`config.mk`:
```
export PLATFORM = asap7
export DESIGN_NAME = count_capture_fifo
export DESIGN_NICKNAME = d
export VERILOG_FILES = /design/src/rtl/count_capture_fifo.sv
export SDC_FILE = /design/constraint.sdc
export NUM_CORES = 1
export LEC_CHECK = 0
export BUFFER_PORTS_ARGS = -buffer_cell BUFx3_ASAP7_75t_R
export CORE_MARGIN = 1
export CORE_UTILIZATION = 24
export CORNER = WC
export DETAILED_ROUTE_END_ITERATION = 10
export HOLD_SLACK_MARGIN = 2.0
export PLACE_DENSITY = 0.49
export SLEW_MARGIN = 20
export SYNTH_ARGS = -nofsm -noshare
export SYNTH_HDL_FRONTEND = slang
export SYNTH_SLANG_ARGS = --single-unit
```
`constraint.sdc`:
```
# times in ps, capacitances in fF
create_clock -name clk -period 580 [get_ports clk]
set_clock_uncertainty 15 [all_clocks]
set_input_delay 58 -clock clk [delete_from_list [all_inputs] [get_ports clk]]
set_output_delay 58 -clock clk [all_outputs]
set_load 0.5 [all_outputs]
```
`src/rtl/count_capture_fifo.sv`:
```
// count_capture_fifo
//   Snapshots an 8-bit counter value into a small FIFO on a capture strobe
//   and drains the FIFO through a valid/ready stream. Captures that arrive
//   while the FIFO is full are dropped and counted so software can detect
//   lost samples.
//
// Ports
//   clk          rising-edge clock
//   reset        asynchronous, active-high reset
//   i_count      counter value to capture
//   count_valid  qualifier for i_count; captures are ignored while low
//   i_capture    capture strobe, sampled every cycle
//   i_clr        synchronous flush of FIFO contents, flags and baseline
//   o_data       FIFO head entry (0 while empty)
//   o_valid      FIFO not empty
//   i_ready      consumer accepts o_data when o_valid & i_ready
//   o_level      current entry count, 0..DEPTH
//   o_full       o_level == DEPTH
//   o_overflow   sticky flag, at least one capture dropped
//   o_drop_cnt   dropped-capture count, saturating at 255
//
// Configuration
//   CAPTURE_DELTA_EN  when defined, each entry stores the difference from the
//                     previously written capture instead of the raw count.

module count_capture_fifo #(
    parameter int WIDTH = 8,
    parameter int DEPTH = 8,
    parameter int AW    = $clog2(DEPTH)
) (
    input  logic             clk,
    input  logic             reset,
    input  logic [WIDTH-1:0] i_count,
    input  logic             count_valid,
    input  logic             i_capture,
    input  logic             i_clr,
    output logic [WIDTH-1:0] o_data,
    output logic             o_valid,
    input  logic             i_ready,
    output logic [AW:0]      o_level,
    output logic             o_full,
    output logic             o_overflow,
    output logic [7:0]       o_drop_cnt
);

    localparam logic [AW:0] PTR_ONE = {{AW{1'b0}}, 1'b1};

    logic [WIDTH-1:0] mem_q [DEPTH];

    logic [AW:0] wr_ptr_q, wr_ptr_d;
    logic [AW:0] rd_ptr_q, rd_ptr_d;
    logic [AW:0] level_q, level_d;
    logic        valid_q, valid_d;
    logic        full_q, full_d;
    logic        overflow_q, overflow_d;
    logic [7:0]  drop_cnt_q, drop_cnt_d;

    logic             push;
    logic             pop;
    logic             ptr_full;
    logic             wr_en;
    logic             drop;
    logic [WIDTH-1:0] wr_data;

`ifdef CAPTURE_DELTA_EN
    logic [WIDTH-1:0] baseline_q, baseline_d;
`endif

    // Handshake decode. Full comes from the pointer MSB compare; a full FIFO
    // still accepts a push when the head is popped in the same cycle.
    always_comb begin
        push     = i_capture & count_valid;
        pop      = valid_q & i_ready;
        ptr_full = (wr_ptr_q[AW] != rd_ptr_q[AW]) &&
                   (wr_ptr_q[AW-1:0] == rd_ptr_q[AW-1:0]);
        wr_en    = push & (~ptr_full | pop) & ~i_clr;
        drop     = push & ptr_full & ~pop & ~i_clr;
    end

    // Entry value: raw count, or modulo difference from the last written capture.
`ifdef CAPTURE_DELTA_EN
    always_comb begin
        wr_data    = i_count - baseline_q;
        baseline_d = baseline_q;
        if (i_clr) begin
            baseline_d = '0;
        end else if (wr_en) begin
            baseline_d = i_count;
        end
    end
`else
    always_comb begin
        wr_data = i_count;
    end
`endif

    // Next-state for pointers and flags; level/valid/full are derived from the
    // next pointers so they stay registered outputs.
    always_comb begin
        wr_ptr_d   = wr_ptr_q;
        rd_ptr_d   = rd_ptr_q;
        overflow_d = overflow_q;
        drop_cnt_d = drop_cnt_q;
        if (i_clr) begin
            wr_ptr_d   = '0;
            rd_ptr_d   = '0;
            overflow_d = 1'b0;
            drop_cnt_d = '0;
        end else begin
            if (wr_en) begin
                wr_ptr_d = wr_ptr_q + PTR_ONE;
            end
            if (pop) begin
                rd_ptr_d = rd_ptr_q + PTR_ONE;
            end
            if (drop) begin
                overflow_d = 1'b1;
                if (drop_cnt_q != 8'hFF) begin
                    drop_cnt_d = drop_cnt_q + 8'd1;
                end
            end
        end
        level_d = wr_ptr_d - rd_ptr_d;
        valid_d = (wr_ptr_d != rd_ptr_d);
        full_d  = (wr_ptr_d[AW] != rd_ptr_d[AW]) &&
                  (wr_ptr_d[AW-1:0] == rd_ptr_d[AW-1:0]);
    end

    // FIFO state registers.
    always_ff @(posedge clk or posedge reset) begin
        if (reset) begin
            wr_ptr_q   <= '0;
            rd_ptr_q   <= '0;
            level_q    <= '0;
            valid_q    <= 1'b0;
            full_q     <= 1'b0;
            overflow_q <= 1'b0;
            drop_cnt_q <= '0;
        end else begin
            wr_ptr_q   <= wr_ptr_d;
            rd_ptr_q   <= rd_ptr_d;
            level_q    <= level_d;
            valid_q    <= valid_d;
            full_q     <= full_d;
            overflow_q <= overflow_d;
            drop_cnt_q <= drop_cnt_d;
        end
    end

`ifdef CAPTURE_DELTA_EN
    // Delta baseline register.
    always_ff @(posedge clk or posedge reset) begin
        if (reset) begin
            baseline_q <= '0;
        end else begin
            baseline_q <= baseline_d;
        end
    end
`endif

    // Storage array needs no reset: o_data is masked whenever the FIFO is empty.
    always_ff @(posedge clk) begin
        if (wr_en) begin
            mem_q[wr_ptr_q[AW-1:0]] <= wr_data;
        end
    end

    always_comb begin
        o_data     = valid_q ? mem_q[rd_ptr_q[AW-1:0]] : '0;
        o_valid    = valid_q;
        o_level    = level_q;
        o_full     = full_q;
        o_overflow = overflow_q;
        o_drop_cnt = drop_cnt_q;
    end

endmodule

```
`asap7_excerpts/config.mk`:
```
# Excerpt of asap7/config.mk
# The design's config.mk overrides what is set with ?=.
export DONT_USE_CELLS          = *x1p*_ASAP7* *xp*_ASAP7*
export DONT_USE_CELLS          += SDF* ICG*
export MIN_ROUTING_LAYER       ?= M2
export MIN_CLK_ROUTING_LAYER   ?= M4
export MAX_ROUTING_LAYER       ?= M7
```
`asap7_excerpts/tech.lef`:
```
# Excerpt of asap7/lef/asap7_tech_1x_201209.lef
LAYER M2
  TYPE ROUTING ;
  DIRECTION HORIZONTAL ;
  WIDTH 0.018 ;
  PITCH 0.045 0.036 ;
END M2
LAYER M3
  TYPE ROUTING ;
  DIRECTION VERTICAL ;
  PITCH 0.036 ;
  WIDTH 0.018 ;
END M3
LAYER M4
  TYPE ROUTING ;
  DIRECTION HORIZONTAL ;
  PITCH 0.048 ;
  WIDTH 0.024 ;
END M4
LAYER M5
  TYPE ROUTING ;
  DIRECTION VERTICAL ;
  PITCH 0.048 ;
  WIDTH 0.024 ;
END M5
LAYER M6
  TYPE ROUTING ;
  DIRECTION HORIZONTAL ;
  PITCH 0.064 ;
  WIDTH 0.032 ;
END M6
LAYER M7
  TYPE ROUTING ;
  DIRECTION VERTICAL ;
  PITCH 0.064 ;
  WIDTH 0.032 ;
  TYPE ROUTING ;
  DIRECTION VERTICAL ;
END M7
# Excerpt of asap7/lef/asap7sc7p5t_28_R_1x_220121a.lef
SITE asap7sc7p5t
  CLASS CORE ;
  SIZE 0.054 BY 0.270 ;
END asap7sc7p5t
```
`asap7_excerpts/setRC.tcl`:
```
# Excerpt of asap7/setRC.tcl
# kohm/um and fF/um, for estimates until the routed wires are extracted.
set_layer_rc -layer M2 -resistance 4.62311E-02 -capacitance 1.84542E-01
set_layer_rc -layer M3 -resistance 3.63251E-02 -capacitance 1.53955E-01
set_layer_rc -layer M4 -resistance 2.03083E-02 -capacitance 1.89434E-01
set_layer_rc -layer M5 -resistance 1.93005E-02 -capacitance 1.71593E-01
set_layer_rc -layer M6 -resistance 1.18619E-02 -capacitance 1.76146E-01
set_layer_rc -layer M7 -resistance 1.25311E-02 -capacitance 1.47030E-01
set_wire_rc -signal -resistance 3.23151E-02 -capacitance 1.73323E-01
set_wire_rc -clock -resistance 5.13971E-02 -capacitance 1.44549E-01
```
`asap7_excerpts/cells.lib`:
```
/* An excerpt, not the whole library; the values are those that the flow read. Cells: for some kinds
   of gate, the type with the most total area after synthesis of run 1. Some cells of the worst
   setup path after synthesis of run 1 are included. Some of that path's arcs have their delay
   table, with only the index points near the path's slews and loads. Where several tables fit an
   arc's edges, the slowest sets its delay; tables that set no delay on this path are left out. The
   other tables are samples, cut to their first index points. Units and nominal conditions, the same
   in each file, are given once. Everything else is left out. */
/* asap7/lib/NLDM/asap7sc7p5t_AO_RVT_SS_nldm_211120.lib.gz */
library (asap7sc7p5t_AO_RVT_SS_nldm_211120) {
  delay_model : table_lookup;
  capacitive_load_unit (1,ff);
  leakage_power_unit : "1pW";
  time_unit : "1ps";
  voltage_unit : "1V";
  input_threshold_pct_fall : 50;
  input_threshold_pct_rise : 50;
  nom_temperature : 100;
  nom_voltage : 0.63;
  output_threshold_pct_fall : 50;
  output_threshold_pct_rise : 50;
  slew_lower_threshold_pct_fall : 10;
  slew_lower_threshold_pct_rise : 10;
  slew_upper_threshold_pct_fall : 90;
  slew_upper_threshold_pct_rise : 90;
  operating_conditions (PVT_0P63V_100C) {
    process : 1;
    temperature : 100;
    voltage : 0.63;
  }
  lu_table_template (delay_template_7x7_x1) {
    variable_1 : input_net_transition;
    variable_2 : total_output_net_capacitance;
  }
  power_lut_template (power_template_7x7_x1) {
    variable_1 : input_transition_time;
    variable_2 : total_output_net_capacitance;
  }
  cell (AO21x1_ASAP7_75t_R) {
    area : 0.08748;
    leakage_power () {
      value : 1595.57;
    }
    pin (Y) {
      direction : output;
      function : "(A1 * A2) + (B)";
      max_capacitance : 46.08;
      internal_power () {
        related_pin : "B";
        when : "(!A1 * !A2)";
        rise_power (power_template_7x7_x1) {
          index_1 ("5, 10, 20");
          index_2 ("0.72, 1.44");
          values ( \
            "0.0825674, 0.085276", \
            "0.0801757, 0.0829891", \
            "0.0757783, 0.0782676" \
          );
        }
      }
    }
    pin (A1) {
      direction : input;
      capacitance : 0.514506;
      rise_capacitance : 0.514506;
      fall_capacitance : 0.50706;
    }
    pin (A2) {
      direction : input;
      capacitance : 0.528252;
      rise_capacitance : 0.528014;
      fall_capacitance : 0.528252;
    }
    pin (B) {
      direction : input;
      capacitance : 0.529141;
      rise_capacitance : 0.525341;
      fall_capacitance : 0.529141;
    }
  }
  cell (AO221x1_ASAP7_75t_R) {
    area : 0.1458;
    pin (Y) {
      direction : output;
      function : "(A1 * A2) + (B1 * B2) + (C)";
      max_capacitance : 46.08;
      timing () {
        related_pin : "C";
        timing_sense : positive_unate;
        timing_type : combinational;
        when : "(A1 * !A2 * B1 * !B2)";
        cell_fall (delay_template_7x7_x1) {
          index_1 ("20, 40");
          index_2 ("2.88, 5.76, 11.52");
          values ( \
            "62.5718, 78.1235, 106.804", \
            "67.005, 82.5627, 111.244" \
          );
        }
      }
    }
    pin (A1) {
      direction : input;
      capacitance : 0.437155;
      rise_capacitance : 0.434319;
      fall_capacitance : 0.437155;
    }
    pin (A2) {
      direction : input;
      capacitance : 0.404668;
      rise_capacitance : 0.403759;
      fall_capacitance : 0.404668;
    }
    pin (B1) {
      direction : input;
      capacitance : 0.483656;
      rise_capacitance : 0.483545;
      fall_capacitance : 0.483656;
    }
    pin (B2) {
      direction : input;
      capacitance : 0.451061;
      rise_capacitance : 0.451061;
      fall_capacitance : 0.44697;
    }
    pin (C) {
      direction : input;
      capacitance : 0.447895;
      rise_capacitance : 0.443705;
      fall_capacitance : 0.447895;
    }
  }
}
/* asap7/lib/NLDM/asap7sc7p5t_INVBUF_RVT_SS_nldm_220122.lib.gz */
library (asap7sc7p5t_INVBUF_RVT_SS_nldm_211120) {
  lu_table_template (delay_template_7x7_x1) {
    variable_1 : input_net_transition;
    variable_2 : total_output_net_capacitance;
  }
  cell (BUFx4f_ASAP7_75t_R) {
    area : 0.11664;
    pin (Y) {
      direction : output;
      function : "A";
      max_capacitance : 184.32;
      timing () {
        related_pin : "A";
        timing_sense : positive_unate;
        timing_type : combinational;
        cell_fall (delay_template_7x7_x1) {
          index_1 ("20, 40");
          index_2 ("5.76, 11.52");
          values ( \
            "36.0107, 43.8242", \
            "42.9951, 50.8029" \
          );
        }
      }
    }
    pin (A) {
      direction : input;
      capacitance : 0.948612;
      rise_capacitance : 0.948612;
      fall_capacitance : 0.947817;
    }
  }
}
/* asap7/lib/NLDM/asap7sc7p5t_OA_RVT_SS_nldm_211120.lib.gz */
library (asap7sc7p5t_OA_RVT_SS_nldm_211120) {
  cell (OA211x2_ASAP7_75t_R) {
    area : 0.11664;
    leakage_power () {
      value : 2244.72;
    }
    pin (Y) {
      direction : output;
      function : "(A1 * B * C) + (A2 * B * C)";
      max_capacitance : 92.16;
    }
    pin (A1) {
      direction : input;
      capacitance : 0.452518;
      rise_capacitance : 0.450054;
      fall_capacitance : 0.452518;
    }
    pin (A2) {
      direction : input;
      capacitance : 0.481403;
      rise_capacitance : 0.481403;
      fall_capacitance : 0.480953;
    }
    pin (B) {
      direction : input;
      capacitance : 0.364942;
      rise_capacitance : 0.364942;
      fall_capacitance : 0.359935;
    }
    pin (C) {
      direction : input;
      capacitance : 0.375156;
      rise_capacitance : 0.375156;
      fall_capacitance : 0.368269;
    }
  }
}
/* asap7/lib/NLDM/asap7sc7p5t_SEQ_RVT_SS_nldm_220123.lib */
library (asap7sc7p5t_SEQ_RVT_SS_nldm_220123) {
  lu_table_template (delay_template_7x7) {
    variable_1 : input_net_transition;
    variable_2 : total_output_net_capacitance;
  }
  power_lut_template (passive_power_template_7x1) {
    variable_1 : input_transition_time;
  }
  cell (DFFASRHQNx1_ASAP7_75t_R) {
    area : 0.37908;
    pin (QN) {
      direction : output;
      function : "IQN";
      max_capacitance : 46.08;
      timing () {
        related_pin : "CLK";
        timing_sense : non_unate;
        timing_type : rising_edge;
        cell_fall (delay_template_7x7) {
          index_1 ("5, 10");
          index_2 ("0.72, 1.44, 2.88");
          values ( \
            "80.3453, 89.6984, 103.894", \
            "82.1774, 91.5516, 105.75" \
          );
        }
      }
    }
    pin (CLK) {
      direction : input;
      capacitance : 0.433982;
      rise_capacitance : 0.433982;
      fall_capacitance : 0.433396;
    }
    pin (D) {
      direction : input;
      capacitance : 0.527811;
      rise_capacitance : 0.527811;
      fall_capacitance : 0.521693;
    }
    pin (RESETN) {
      direction : input;
      capacitance : 0.704025;
      rise_capacitance : 0.704025;
      fall_capacitance : 0.701066;
    }
    pin (SETN) {
      direction : input;
      capacitance : 1.02641;
      rise_capacitance : 1.02641;
      fall_capacitance : 1.0259;
    }
    ff (IQN,IQNN) {
      clear : "!SETN";
      clocked_on : "CLK";
      next_state : "!D";
      preset : "!RESETN";
    }
  }
  cell (DFFHQNx1_ASAP7_75t_R) {
    area : 0.2916;
    leakage_power () {
      value : 3148.24;
    }
    pin (QN) {
      direction : output;
      function : "IQN";
      max_capacitance : 46.08;
    }
    pin (CLK) {
      direction : input;
      capacitance : 0.446638;
      rise_capacitance : 0.446567;
      fall_capacitance : 0.446638;
      internal_power () {
        when : "(!D * !QN)";
        fall_power (passive_power_template_7x1) {
          index_1 ("5, 10, 20");
          values ( \
            "0.451302, 0.449199, 0.445102" \
          );
        }
      }
    }
    pin (D) {
      direction : input;
      capacitance : 0.524726;
      rise_capacitance : 0.524726;
      fall_capacitance : 0.518657;
    }
    ff (IQN,IQNN) {
      clocked_on : "CLK";
      next_state : "!D";
    }
  }
}
/* asap7/lib/NLDM/asap7sc7p5t_SIMPLE_RVT_SS_nldm_211120.lib.gz */
library (asap7sc7p5t_SIMPLE_RVT_SS_nldm_211120) {
  lu_table_template (delay_template_7x7_x1) {
    variable_1 : input_net_transition;
    variable_2 : total_output_net_capacitance;
  }
  cell (AND3x2_ASAP7_75t_R) {
    area : 0.10206;
    pin (Y) {
      direction : output;
      function : "(A * B * C)";
      max_capacitance : 92.16;
      timing () {
        related_pin : "C";
        timing_sense : positive_unate;
        timing_type : combinational;
        cell_rise (delay_template_7x7_x1) {
          index_1 ("20, 40, 80");
          index_2 ("1.44, 2.88");
          values ( \
            "44.7684, 51.4141", \
            "48.6515, 55.1477", \
            "55.4782, 62.2038" \
          );
        }
      }
    }
    pin (A) {
      direction : input;
      capacitance : 0.548068;
      rise_capacitance : 0.547896;
      fall_capacitance : 0.548068;
    }
    pin (B) {
      direction : input;
      capacitance : 0.509482;
      rise_capacitance : 0.509482;
      fall_capacitance : 0.499963;
    }
    pin (C) {
      direction : input;
      capacitance : 0.542222;
      rise_capacitance : 0.542222;
      fall_capacitance : 0.531635;
    }
  }
  cell (NOR2x1_ASAP7_75t_R) {
    area : 0.08748;
    leakage_power () {
      value : 1352.53;
    }
    pin (Y) {
      direction : output;
      function : "(!A * !B)";
      max_capacitance : 46.08;
    }
    pin (A) {
      direction : input;
      capacitance : 0.940205;
      rise_capacitance : 0.913092;
      fall_capacitance : 0.940205;
    }
    pin (B) {
      direction : input;
      capacitance : 0.955654;
      rise_capacitance : 0.955654;
      fall_capacitance : 0.953931;
    }
  }
  cell (OR5x1_ASAP7_75t_R) {
    area : 0.11664;
    pin (Y) {
      direction : output;
      function : "(A) + (B) + (C) + (D) + (E)";
      max_capacitance : 46.08;
      timing () {
        related_pin : "D";
        timing_sense : positive_unate;
        timing_type : combinational;
        cell_fall (delay_template_7x7_x1) {
          index_1 ("40, 80");
          index_2 ("0.72, 1.44, 2.88");
          values ( \
            "75.9131, 82.9926, 94.1743", \
            "81.584, 88.6694, 99.8168" \
          );
        }
      }
    }
    pin (A) {
      direction : input;
      capacitance : 0.483058;
      rise_capacitance : 0.483058;
      fall_capacitance : 0.480976;
    }
    pin (B) {
      direction : input;
      capacitance : 0.434739;
      rise_capacitance : 0.428503;
      fall_capacitance : 0.434739;
    }
    pin (C) {
      direction : input;
      capacitance : 0.433194;
      rise_capacitance : 0.425076;
      fall_capacitance : 0.433194;
    }
    pin (D) {
      direction : input;
      capacitance : 0.434474;
      rise_capacitance : 0.424912;
      fall_capacitance : 0.434474;
    }
    pin (E) {
      direction : input;
      capacitance : 0.47167;
      rise_capacitance : 0.461119;
      fall_capacitance : 0.47167;
    }
  }
}
```
# ---- Use of the excerpt's cells after synthesis of run 1
# cell count total_area_um2
set synth_cell_usage {}
lappend synth_cell_usage {DFFHQNx1 64 18.662}
lappend synth_cell_usage {DFFASRHQNx1 23 8.719}
lappend synth_cell_usage {AO21x1 76 6.648}
lappend synth_cell_usage {NOR2x1 54 4.724}
lappend synth_cell_usage {OA211x2 36 4.199}
lappend synth_cell_usage {OR5x1 4 0.467}
lappend synth_cell_usage {AO221x1 2 0.292}
lappend synth_cell_usage {BUFx4f 1 0.117}
lappend synth_cell_usage {AND3x2 1 0.102}
lappend synth_cell_usage {{types not in the excerpt (26)} 262 23.022}
lappend synth_cell_usage {total 523 66.951}

# ---- Cell delays on the worst setup path before layout of run 1
# OpenSTA, ideal clock, no wires.
dict set report synth_launch {
  kind {reg-to-reg}
  launch_clk_at_ps 0.0
}
# cell pins edge_in_out in_slew_ps fanout output_load_fF arc_delay_ps
set synth_path_arcs {}
lappend synth_path_arcs {DFFASRHQNx1 {CLK -> QN} {rise -> fall} 0.0 1 0.95 81.5}
lappend synth_path_arcs {BUFx4f {A -> Y} {fall -> fall} 38.1 10 7.18 44.3}
lappend synth_path_arcs {XOR2x1 {B -> Y} {fall -> fall} 25.4 2 1.26 41.9}
lappend synth_path_arcs {AO221x1 {C -> Y} {fall -> fall} 24.5 4 2.92 63.8}
lappend synth_path_arcs {OR5x1 {D -> Y} {fall -> fall} 40.4 4 2.64 92.4}
lappend synth_path_arcs {OR3x1 {C -> Y} {fall -> fall} 46.5 4 2.66 64.1}
lappend synth_path_arcs {OR3x1 {C -> Y} {fall -> fall} 38.5 2 1.43 55.1}
lappend synth_path_arcs {NAND2x1 {B -> Y} {fall -> rise} 26.8 1 0.54 18.1}
lappend synth_path_arcs {AND3x2 {C -> Y} {rise -> rise} 28.1 1 0.53 42.2}
dict set report synth_path_end {
  t_arrival_ps 503.3
  t_required_ps 530.0
  path_slack_ps 26.7
}

==> flow_summary.ini, run 1 <==
[run_status]
outcome = completed

[setup_path]
critical_path.endpoint_type = flop
crit_type = reg -> reg
crit_required_ps = 654
arrival_ps = 639
crit_fanout = 12
setup.worst_path.start_class = flop

[pwr]
power.switching_fraction_pct = 26.8
finalPower_uw = 335
share_comb_of_total_power_pct = 21.6
pwr-share-clk_pct = 31.3
power.static_leakage_uw = 0.959
seq_power_share_pct = 47.1
pwr_density_cell_nw_per_um2 = 4360
p_int_uw = 244
vdd.ir_drop.worst_mv = 2.19
switchingPower_uw = 89.8

[layout]
final_common_cell = AO21x1_ASAP7_75t_R
n_antenna_cell = 0
area_delta_synth_final_pct = 14.6
layout.cell_area.non_filler_sq_um = 76.7
share_of_cells_above_drive_strength_1_pct = 32.8
layout_common_cells = AO21x1_ASAP7_75t_R, DFFHQNx1_ASAP7_75t_R, INVx1_ASAP7_75t_R
nets = 599

[route]
detailedRoute.firstPassIterationCount = 3
remaining_drc_errors = 0
totalWireLength_um = 1470
number_of_vias_per_cell_after_detailed_routing = 6.48
ant_nets = 0
dr_total_vias = 4606
post_drt_wl_per_cell_um = 2.07
drt-initial-drc-count = 76

[timing]
setup-violations-final = 0
final_period_minus_worst_setup_slack_ps = 565
slew_viol_final = 0
fin_crit_sh_pct = 97.4
fmax_ghz = 1.77
max-slew-margin-rel_pct = 52.5
setup_total_negative_slack_ps = 0
report.final.hold_viol_count = 0
worst_pin_slew_ps = 152

[clock_tree]
clk_path_buf_depth = 2
clkSinkCount = 87
cts_inserted_buffers = 9
clkLatencyLatePin_ps = 96
ctsHtreeMaxLevel = 3
cts-root-buf = BUFx4_ASAP7_75t_R
clock_slew_at_reported_path_ffs_ps = 41
clock_tree_from_tritoncts = done

[flow_run]
maxCapViolCount = 0

[die]
row_count = 61
die_height_um = 18.7
floorplan.die.width_um = 18.7
initial_util_pct = 24.4
pin_count = 37
dieArea_sq_um = 350
placeableCoreArea_sq_um = 274

[logic_synthesis]
postSynthAreaPerCell_sq_um = 0.128
synth.yosys.seq_area_share_pct = 40.9
synth-warning-count = 1
netlist-cell-type-count = 35
syn-instance-count = 523
netlist_area_sq_um = 67.0
ys_seq_elements = 87

[placed_design]
place_hpwl_um = 1010
dpl_cell_area_sq_um = 72.8
place.gp.congestion = 0.553
port_buffers = 36

[global_route]
grt.overflow.total = 0
vias_in_the_first_global_route = 4270
grt_start_max_net_pins = 41
grt.total_usage_pct = 5.20
grt_first_pass_wirelength_um = 2250

[min_path]
worstHoldPathType = in -> reg
stage by stage:
step                worst slack (ps)  instances  hold WS (ps)  utilization [%]
detailed placement              31.4        679          71.9             26.6
finish                          15.3        711          10.3             28.0
floorplan                       26.7        545          55.7                -
CTS                            -6.87        708          7.41             27.8
global placement                35.0        679          70.3             26.6
global route                 -0.0334        711          2.98             28.0
metal layers:
layer	share of wire (%)	track usage, %	wire [um]	vias to the layer above
M7	0	0	0	-
M5	1.4	1.04	20	0
M4	8.3	1.98	122	16
M2	45	12.7	665	2568
M3	45	9.72	662	196
M6	0	0	0	0
M1	-	-	-	1826
final timing paths:
path	start	to	slack (ps)	depth (start not counted)
setup / recovery	rd_ptr_q[0]	o_full	15	9
min in group asynchronous	reset	o_drop_cnt[4]	27	4
max in group asynchronous	reset	o_level[0]	391	5
hold / removal	i_count[1]	mem_q[5][1]	10	3
setup reg to reg	rd_ptr_q[0]	o_full	15	9
hold reg to reg	o_overflow	o_overflow	70	1
cell families (layout without fill, tap and decap cells):
kind of cell	after synthesis	after routing	share of synthesized area, %
AND/OR/NAND/NOR	152	152	20.7
other	1	23	0.0653
adder cells (fa/ha/maj)	1	1	0.305
buffers and inverters	107	151	9.28
AO/OA/AOI/OAI	159	159	24.9
XOR/XNOR	16	16	3.85
flip-flops	87	87	40.9
power by group through the flow:
stage / logic [uW] / registers [uW] / clock network, uW
after floorplan: 58.6 / 162 / 0
after global placement: 69.8 / 163 / 0
after detailed placement: 70.0 / 163 / 0
after CTS: 72.1 / 158 / 107
after global routing: 76.9 / 158 / 111
final: 72.3 / 158 / 105
worst max-delay path, cell delays in order, from the launching register on:
cell and delay [ps]:
DFFASRHQNx1_ASAP7_75t_R 100, BUFx2_ASAP7_75t_R 35, BUFx2_ASAP7_75t_R 31, XNOR2x2_ASAP7_75t_R 60
OAI21x1_ASAP7_75t_R 22, OA31x2_ASAP7_75t_R 86, XNOR2x2_ASAP7_75t_R 67, AO221x1_ASAP7_75t_R 46
OA21x2_ASAP7_75t_R 42, OA211x2_ASAP7_75t_R 49
timing repair:
action | in CTS | in global routing
hold endpoints to repair | 77 | 0
gates cloned | 0 | 1
resized for setup | 10 | 7
setup buffers | 1 | 2
endpoints found under the setup margin | 8 | 8
hold buffers | 12 | 0
registers in the layout, summed over array words and instances, names as in the netlist:
| register | count |
|---|---|
| o_drop_cnt | 8 |
| wr_ptr_q | 4 |
| o_valid | 1 |
| mem_q | 64 |
| rd_ptr_q | 4 |
| o_full | 1 |
| o_overflow | 1 |
| o_level | 4 |
cell usage after synthesis (all sizes together):
master     count  area (sq um)
AND2          12          1.05
AND3          14          1.24
AND4           6         0.612
AND5           1         0.292
AO21          76          6.65
AO211          1         0.233
AO221          2         0.292
AO31           1         0.233
AOI21          4         0.467
AOI211         2         0.350
AOI221         1         0.204
BUF           46          3.54
DFFASRHQN     23          8.72
DFFHQN        64          18.7
FA             1         0.204
INV           61          2.67
NAND2         40          3.50
NOR2          54          4.72
NOR3           2         0.321
OA21          28          2.86
OA211         36          4.20
OA31           2         0.437
OAI21          5         0.583
OAI22          1         0.146
OR2            4         0.350
OR3           14          1.22
OR4            1         0.102
OR5            4         0.467
TIEHI          1        0.0437
XNOR2         13          2.08
XOR2           3         0.496
layout make-up:
cell class              instances  area, sq um
flip-flops and latches         87         27.4
fillers                      1226          197
clock buffers                  14         2.06
repair buffers                 74         6.52
multi-input cells             328         33.3
well taps                     122         3.56
inverters                      61         2.70
tie cells                      23         1.01
clock inverters                 2        0.190
(Power assumes the default switching activity.)
==> run 2, diff against run 1 <==
--- a/config.mk
+++ b/config.mk
@@ -11,7 +11,6 @@
 export CORNER = WC
 export DETAILED_ROUTE_END_ITERATION = 10
 export HOLD_SLACK_MARGIN = 2.0
-export PLACE_DENSITY = 0.49
 export SLEW_MARGIN = 20
 export SYNTH_ARGS = -nofsm -noshare
 export SYNTH_HDL_FRONTEND = slang
==> run 2 against run 1 <==
Against the previous run:
- sequential power about the same
- final area is 0.40% lower
- critical path type unchanged
- critical endpoint unchanged
- non-clock buffer count up 1
- die area is the same
- utilization fell by 0.11 points
- sequential share of layout area is 0.14 points higher
- critical path depth shrank 1
==> flow_summary.ini, run 2 (same netlist as run 1, synthesis figures left out) <==
[die]
row_count = 61
floorplan.die.width_um = 18.7
die_height_um = 18.7
initial_util_pct = 24.4
placeableCoreArea_sq_um = 274
pin_count = 37
dieArea_sq_um = 350

[timing]
max-slew-margin-rel_pct = 51.6
setup-violations-final = 0
fin_crit_sh_pct = 98.1
report.final.hold_viol_count = 0
fmax_ghz = 1.76
setup_total_negative_slack_ps = 0
slew_viol_final = 0
worst_pin_slew_ps = 155
final_period_minus_worst_setup_slack_ps = 569
finalWorstSetupSlack_ps = 11.1

[clock_tree]
clock_tree_from_tritoncts = done
cts-root-buf = BUFx4_ASAP7_75t_R
cts_inserted_buffers = 9
clock_slew_at_reported_path_ffs_ps = 44
clkSinkCount = 87
ctsHtreeMaxLevel = 3
clk_path_buf_depth = 2
clkLatencyLatePin_ps = 98

[pwr]
finalPower_uw = 314
power.static_leakage_uw = 0.946
vdd.ir_drop.worst_mv = 1.08
pwr_density_cell_nw_per_um2 = 4100

[setup_path]
most_used_cell_cp = XNOR2x2_ASAP7_75t_R
critical_path.endpoint_type = flop
setup.worst_path.start_class = flop
arrival_ps = 644
crit_type = reg -> reg
critical-path-max-stage-delay_ps = 122
crit_required_ps = 655
worst_path_max_delay_cell = DFFASRHQNx1_ASAP7_75t_R
crit_fanout = 12
critical_path_cell_list = BUFx2, XNOR2x2, OAI21x1, OA31x2, XNOR2x2, AO221x1, OA21x2, OA211x2

[placed_design]
placement.setup.worst_slack_ps = 51.1
place.gp.congestion = 0.566
port_buffers = 36
post-place-cells = 680
place_hpwl_um = 956

[layout]
share_of_cells_above_drive_strength_1_pct = 33.1
n_antenna_cell = 0
flip_flop_count_of_the_largest_register_after_layout = 64
fin_cells = 712
nets = 600
layout_common_cells = AO21x1_ASAP7_75t_R, DFFHQNx1_ASAP7_75t_R, INVx1_ASAP7_75t_R
area_delta_synth_final_pct = 14.1
final_common_cell = AO21x1_ASAP7_75t_R

[run_status]
outcome = completed

[route]
dr_total_vias = 4532
wl_m3_um = 601
topRoutingLayerUsed = M5
totalWireLength_um = 1350
ant_nets = 0
detailroute.wirelength.m4_um = 121
post_drt_wl_per_cell_um = 1.90
detailedRoute.firstPassIterationCount = 3
m2Wirelength_um = 620
drt-initial-drc-count = 123
remaining_drc_errors = 0
number_of_vias_per_cell_after_detailed_routing = 6.37

[min_path]
worstHoldPathType = in -> reg

[global_route]
grt.overflow.total = 0
grt_first_pass_wirelength_um = 2130
grt.total_usage_pct = 4.88
grt_start_max_net_pins = 39
vias_in_the_first_global_route = 4025

[flow_run]
maxCapViolCount = 0
[run 2: area by class of cell]
class,count,area [sq um]
inverters,61,2.71
repair buffers,75,6.55
well taps,122,3.56
tie cells,23,1.01
fillers,1237,198
flip-flops and latches,87,27.4
multi-input cells,328,33.3
clock inverters,5,0.700
clock buffers,11,1.20
[run 2: final timing paths]
kind                            depth (start not counted)  slack [ps]          end         from
worst max-delay path                                    8          11       o_full  rd_ptr_q[0]
worst min-delay path                                    3           9  mem_q[1][7]   i_count[7]
worst max register to register                          8          11       o_full  rd_ptr_q[0]
worst min register to register                          1          69   o_overflow   o_overflow
max in group asynchronous                               4         482  rd_ptr_q[2]        reset
min in group asynchronous                               4          23   o_level[1]        reset
[run 2: metal layers]
layer	vias to the layer above	global-route usage, %
M1	1829	-
M4	13	2.12
M3	196	8.71
M2	2494	12.4
M7	-	0
M5	0	0.763
M6	0	0
[run 2: critical path: cells and delay by family, from the launching register on]
| family | cells | cell delay, ps |
|---|---|---|
| AOI/OAI and AO/OA | 5 | 241 |
| xor gates and xnor gates | 2 | 128 |
| buffers and inverters | 1 | 55 |
| DFF | 1 | 122 |
[run 2: what timing repair did]
action	CTS	global route
setup buffers	2	2
pin swaps	0	1
endpoints found under the hold margin	88	2
hold buffers	11	1
gates cloned	0	0
resized for setup	7	11
endpoints found under the setup margin	8	8
[run 2: metrics by stage]
step / util [%] / instance area (sq um) / hold WS, ps
global route: 27.9 / 76.4 / 3.17
finish: 27.9 / 76.4 / 9.13
floorplan: - / 67.9 / 55.7
global placement: 26.6 / 72.9 / 70.8
CTS: 27.7 / 75.9 / 6.64
detailed placement: 26.6 / 72.9 / 71.4
[run 2: report_power, final]
part / internal (uW) / switching, uW
Clock: 33.1 / 51.1
Combinational: 40.3 / 30.5
Sequential: 148 / 9.67
Total: 221 / 91.2
==> run 3, diff against run 2 <==
--- a/config.mk
+++ b/config.mk
@@ -11,6 +11,7 @@
 export CORNER = WC
 export DETAILED_ROUTE_END_ITERATION = 10
 export HOLD_SLACK_MARGIN = 2.0
+export REMOVE_ABC_BUFFERS = 1
 export SLEW_MARGIN = 20
 export SYNTH_ARGS = -nofsm -noshare
 export SYNTH_HDL_FRONTEND = slang
==> run 3 against run 2 <==
Against the previous run:
- total power grew 1.6%
- clock power is 6.5% higher
- sequential power is essentially flat
- clock-buffer cell count increased by 1
- register-to-register slack worse by 9 ps
- via count increased by 0.71%
- final cell count stayed put
- critical path depth unchanged
- combinational power hardly changed
- routed wire length rose by 2.0%
- hold slack improved by 0.45 ps
- critical endpoint is now o_drop_cnt[4]
- largest cell class unchanged
==> flow_summary.ini, run 3 (same netlist as run 1, synthesis figures left out) <==
[clock_tree]
clock_tree_from_tritoncts = done
ctsHtreeMaxLevel = 3
cts_inserted_buffers = 9
clock_slew_at_reported_path_ffs_ps = 44
clkLatencyLatePin_ps = 98
clk_path_buf_depth = 2
cts-root-buf = BUFx4_ASAP7_75t_R
clkSinkCount = 87

[timing]
slew_viol_final = 0
report.final.hold_viol_count = 0
fmax_ghz = 1.73
max-slew-margin-rel_pct = 50.2
final_period_minus_worst_setup_slack_ps = 578
worst_pin_slew_ps = 159
setup_total_negative_slack_ps = 0
rsz_0062_raised_after_global_routing = true
fin_crit_sh_pct = 99.6
setup-violations-final = 0

[setup_path]
crit_type = reg -> reg
crit_fanout = 4
crit_required_ps = 636
critical_path.endpoint_type = flop
setup.worst_path.start_class = flop
arrival_ps = 634

[route]
detailroute.wirelength.m4_um = 113
remaining_drc_errors = 0
ant_nets = 0
topRoutingLayerUsed = M5
number_of_vias_per_cell_after_detailed_routing = 6.41
drt-initial-drc-count = 133
dr_total_vias = 4564
wl_m3_um = 632
detailedRoute.firstPassIterationCount = 3
m2Wirelength_um = 616
totalWireLength_um = 1380
post_drt_wl_per_cell_um = 1.94

[flow_run]
maxCapViolCount = 0

[die]
pin_count = 37
dieArea_sq_um = 350
placeableCoreArea_sq_um = 274
initial_util_pct = 24.4
row_count = 61
die_height_um = 18.7
floorplan.die.width_um = 18.7

[layout]
final_common_cell = AO21x1_ASAP7_75t_R
flip_flop_count_of_the_largest_register_after_layout = 64
nets = 600
area_delta_synth_final_pct = 14.5
multi_input_combinational_cell_area_sq_um = 33.3
layout_common_cells = AO21x1_ASAP7_75t_R, DFFHQNx1_ASAP7_75t_R, INVx1_ASAP7_75t_R
n_antenna_cell = 0
fillerInstances = 1253
share_of_cells_above_drive_strength_1_pct = 33.1
register_area_sq_um = 27.4

[pwr]
finalPower_uw = 318
vdd.ir_drop.worst_mv = 1.31
pwr_density_cell_nw_per_um2 = 4150
power.static_leakage_uw = 0.946

[global_route]
vias_in_the_first_global_route = 4054
grt_first_pass_wirelength_um = 2130
grt_start_max_net_pins = 40
grt.overflow.total = 0
grt.total_usage_pct = 4.93

[run_status]
outcome = completed

[min_path]
worstHoldPathType = in -> reg

[placed_design]
port_buffers = 36
place_hpwl_um = 955
place.gp.congestion = 0.559
-- run 3: changes by cell type in the layout (fill, tap and decap cells not counted), sizes merged --
cell	change
BUF	+1
CKINVDC	+1
INV	-2
-- run 3: per-stage QoR --
stage	instance area (sq um)	util (%)	setup slack (ps)	hold slack, ps	std cells
2_1_floorplan	64.4	-	-178	31.9	499
3_3_place_gp	72.9	26.6	41.6	70.5	678
3_5_place_dp	72.9	26.6	35.9	73.9	678
4_1_cts	76.4	27.9	1.53	4.78	709
5_1_grt	76.7	28.0	-6.15	2.18	712
6_report	76.7	28.0	2.15	9.58	712
-- run 3: where the power goes --
group	switching, uW	internal (uW)	total [uW]
Combinational	30.4	40.2	71.2
Clock	51.5	38.2	89.7
Sequential	9.46	148	158
-- run 3: critical path, cell delays in order (launching register included) --
cell	delay, ps
DFFASRHQNx1_ASAP7_75t_R	118
BUFx2_ASAP7_75t_R	46
XOR2x1_ASAP7_75t_R	40
AO221x2_ASAP7_75t_R	69
OR5x1_ASAP7_75t_R	80
OR3x1_ASAP7_75t_R	62
OR3x1_ASAP7_75t_R	57
NAND2x1_ASAP7_75t_R	19
AND3x2_ASAP7_75t_R	43
-- run 3: layout make-up --
class | instances | share of cell area [%]
Clock buffer | 12 | 1.83
Clock inverter | 4 | 1.08
Inverter | 61 | 3.57
Multi-Input combinational cell | 328 | 43.5
Sequential cell | 87 | 35.7
Tap cell | 122 | 4.64
Tie cell | 23 | 1.31
Timing Repair Buffer | 75 | 8.39
-- run 3: final timing paths --
check / startpoint / to / slack, ps / cells after the start
max in group asynchronous: reset / rd_ptr_q[3] / 389 / 5
worst max-delay path: rd_ptr_q[1] / o_drop_cnt[4] / 2 / 8
worst min-delay path: i_count[3] / mem_q[1][3] / 10 / 3
worst min register to register: o_overflow / o_overflow / 71 / 1
worst max register to register: rd_ptr_q[1] / o_drop_cnt[4] / 2 / 8
min in group asynchronous: reset / wr_ptr_q[0] / 26 / 4
-- run 3: timing repair --
action | 4_1_cts | 5_1_grt
hold endpoints to repair | 77 | 5
hold buffers | 12 | 3
endpoints found under the setup margin | 8 | 9
setup buffers | 2 | 0
resized for setup | 8 | 3
pin swaps | 0 | 1
gates cloned | 1 | 0
-- run 3: metal layers --
layer / GRT usage, % / vias up
M6: 0 / 0
M7: 0 / -
M3: 9.11 / 176
M4: 2.02 / 21
M1: - / 1828
M2: 12.3 / 2539
M5: 0.810 / 0
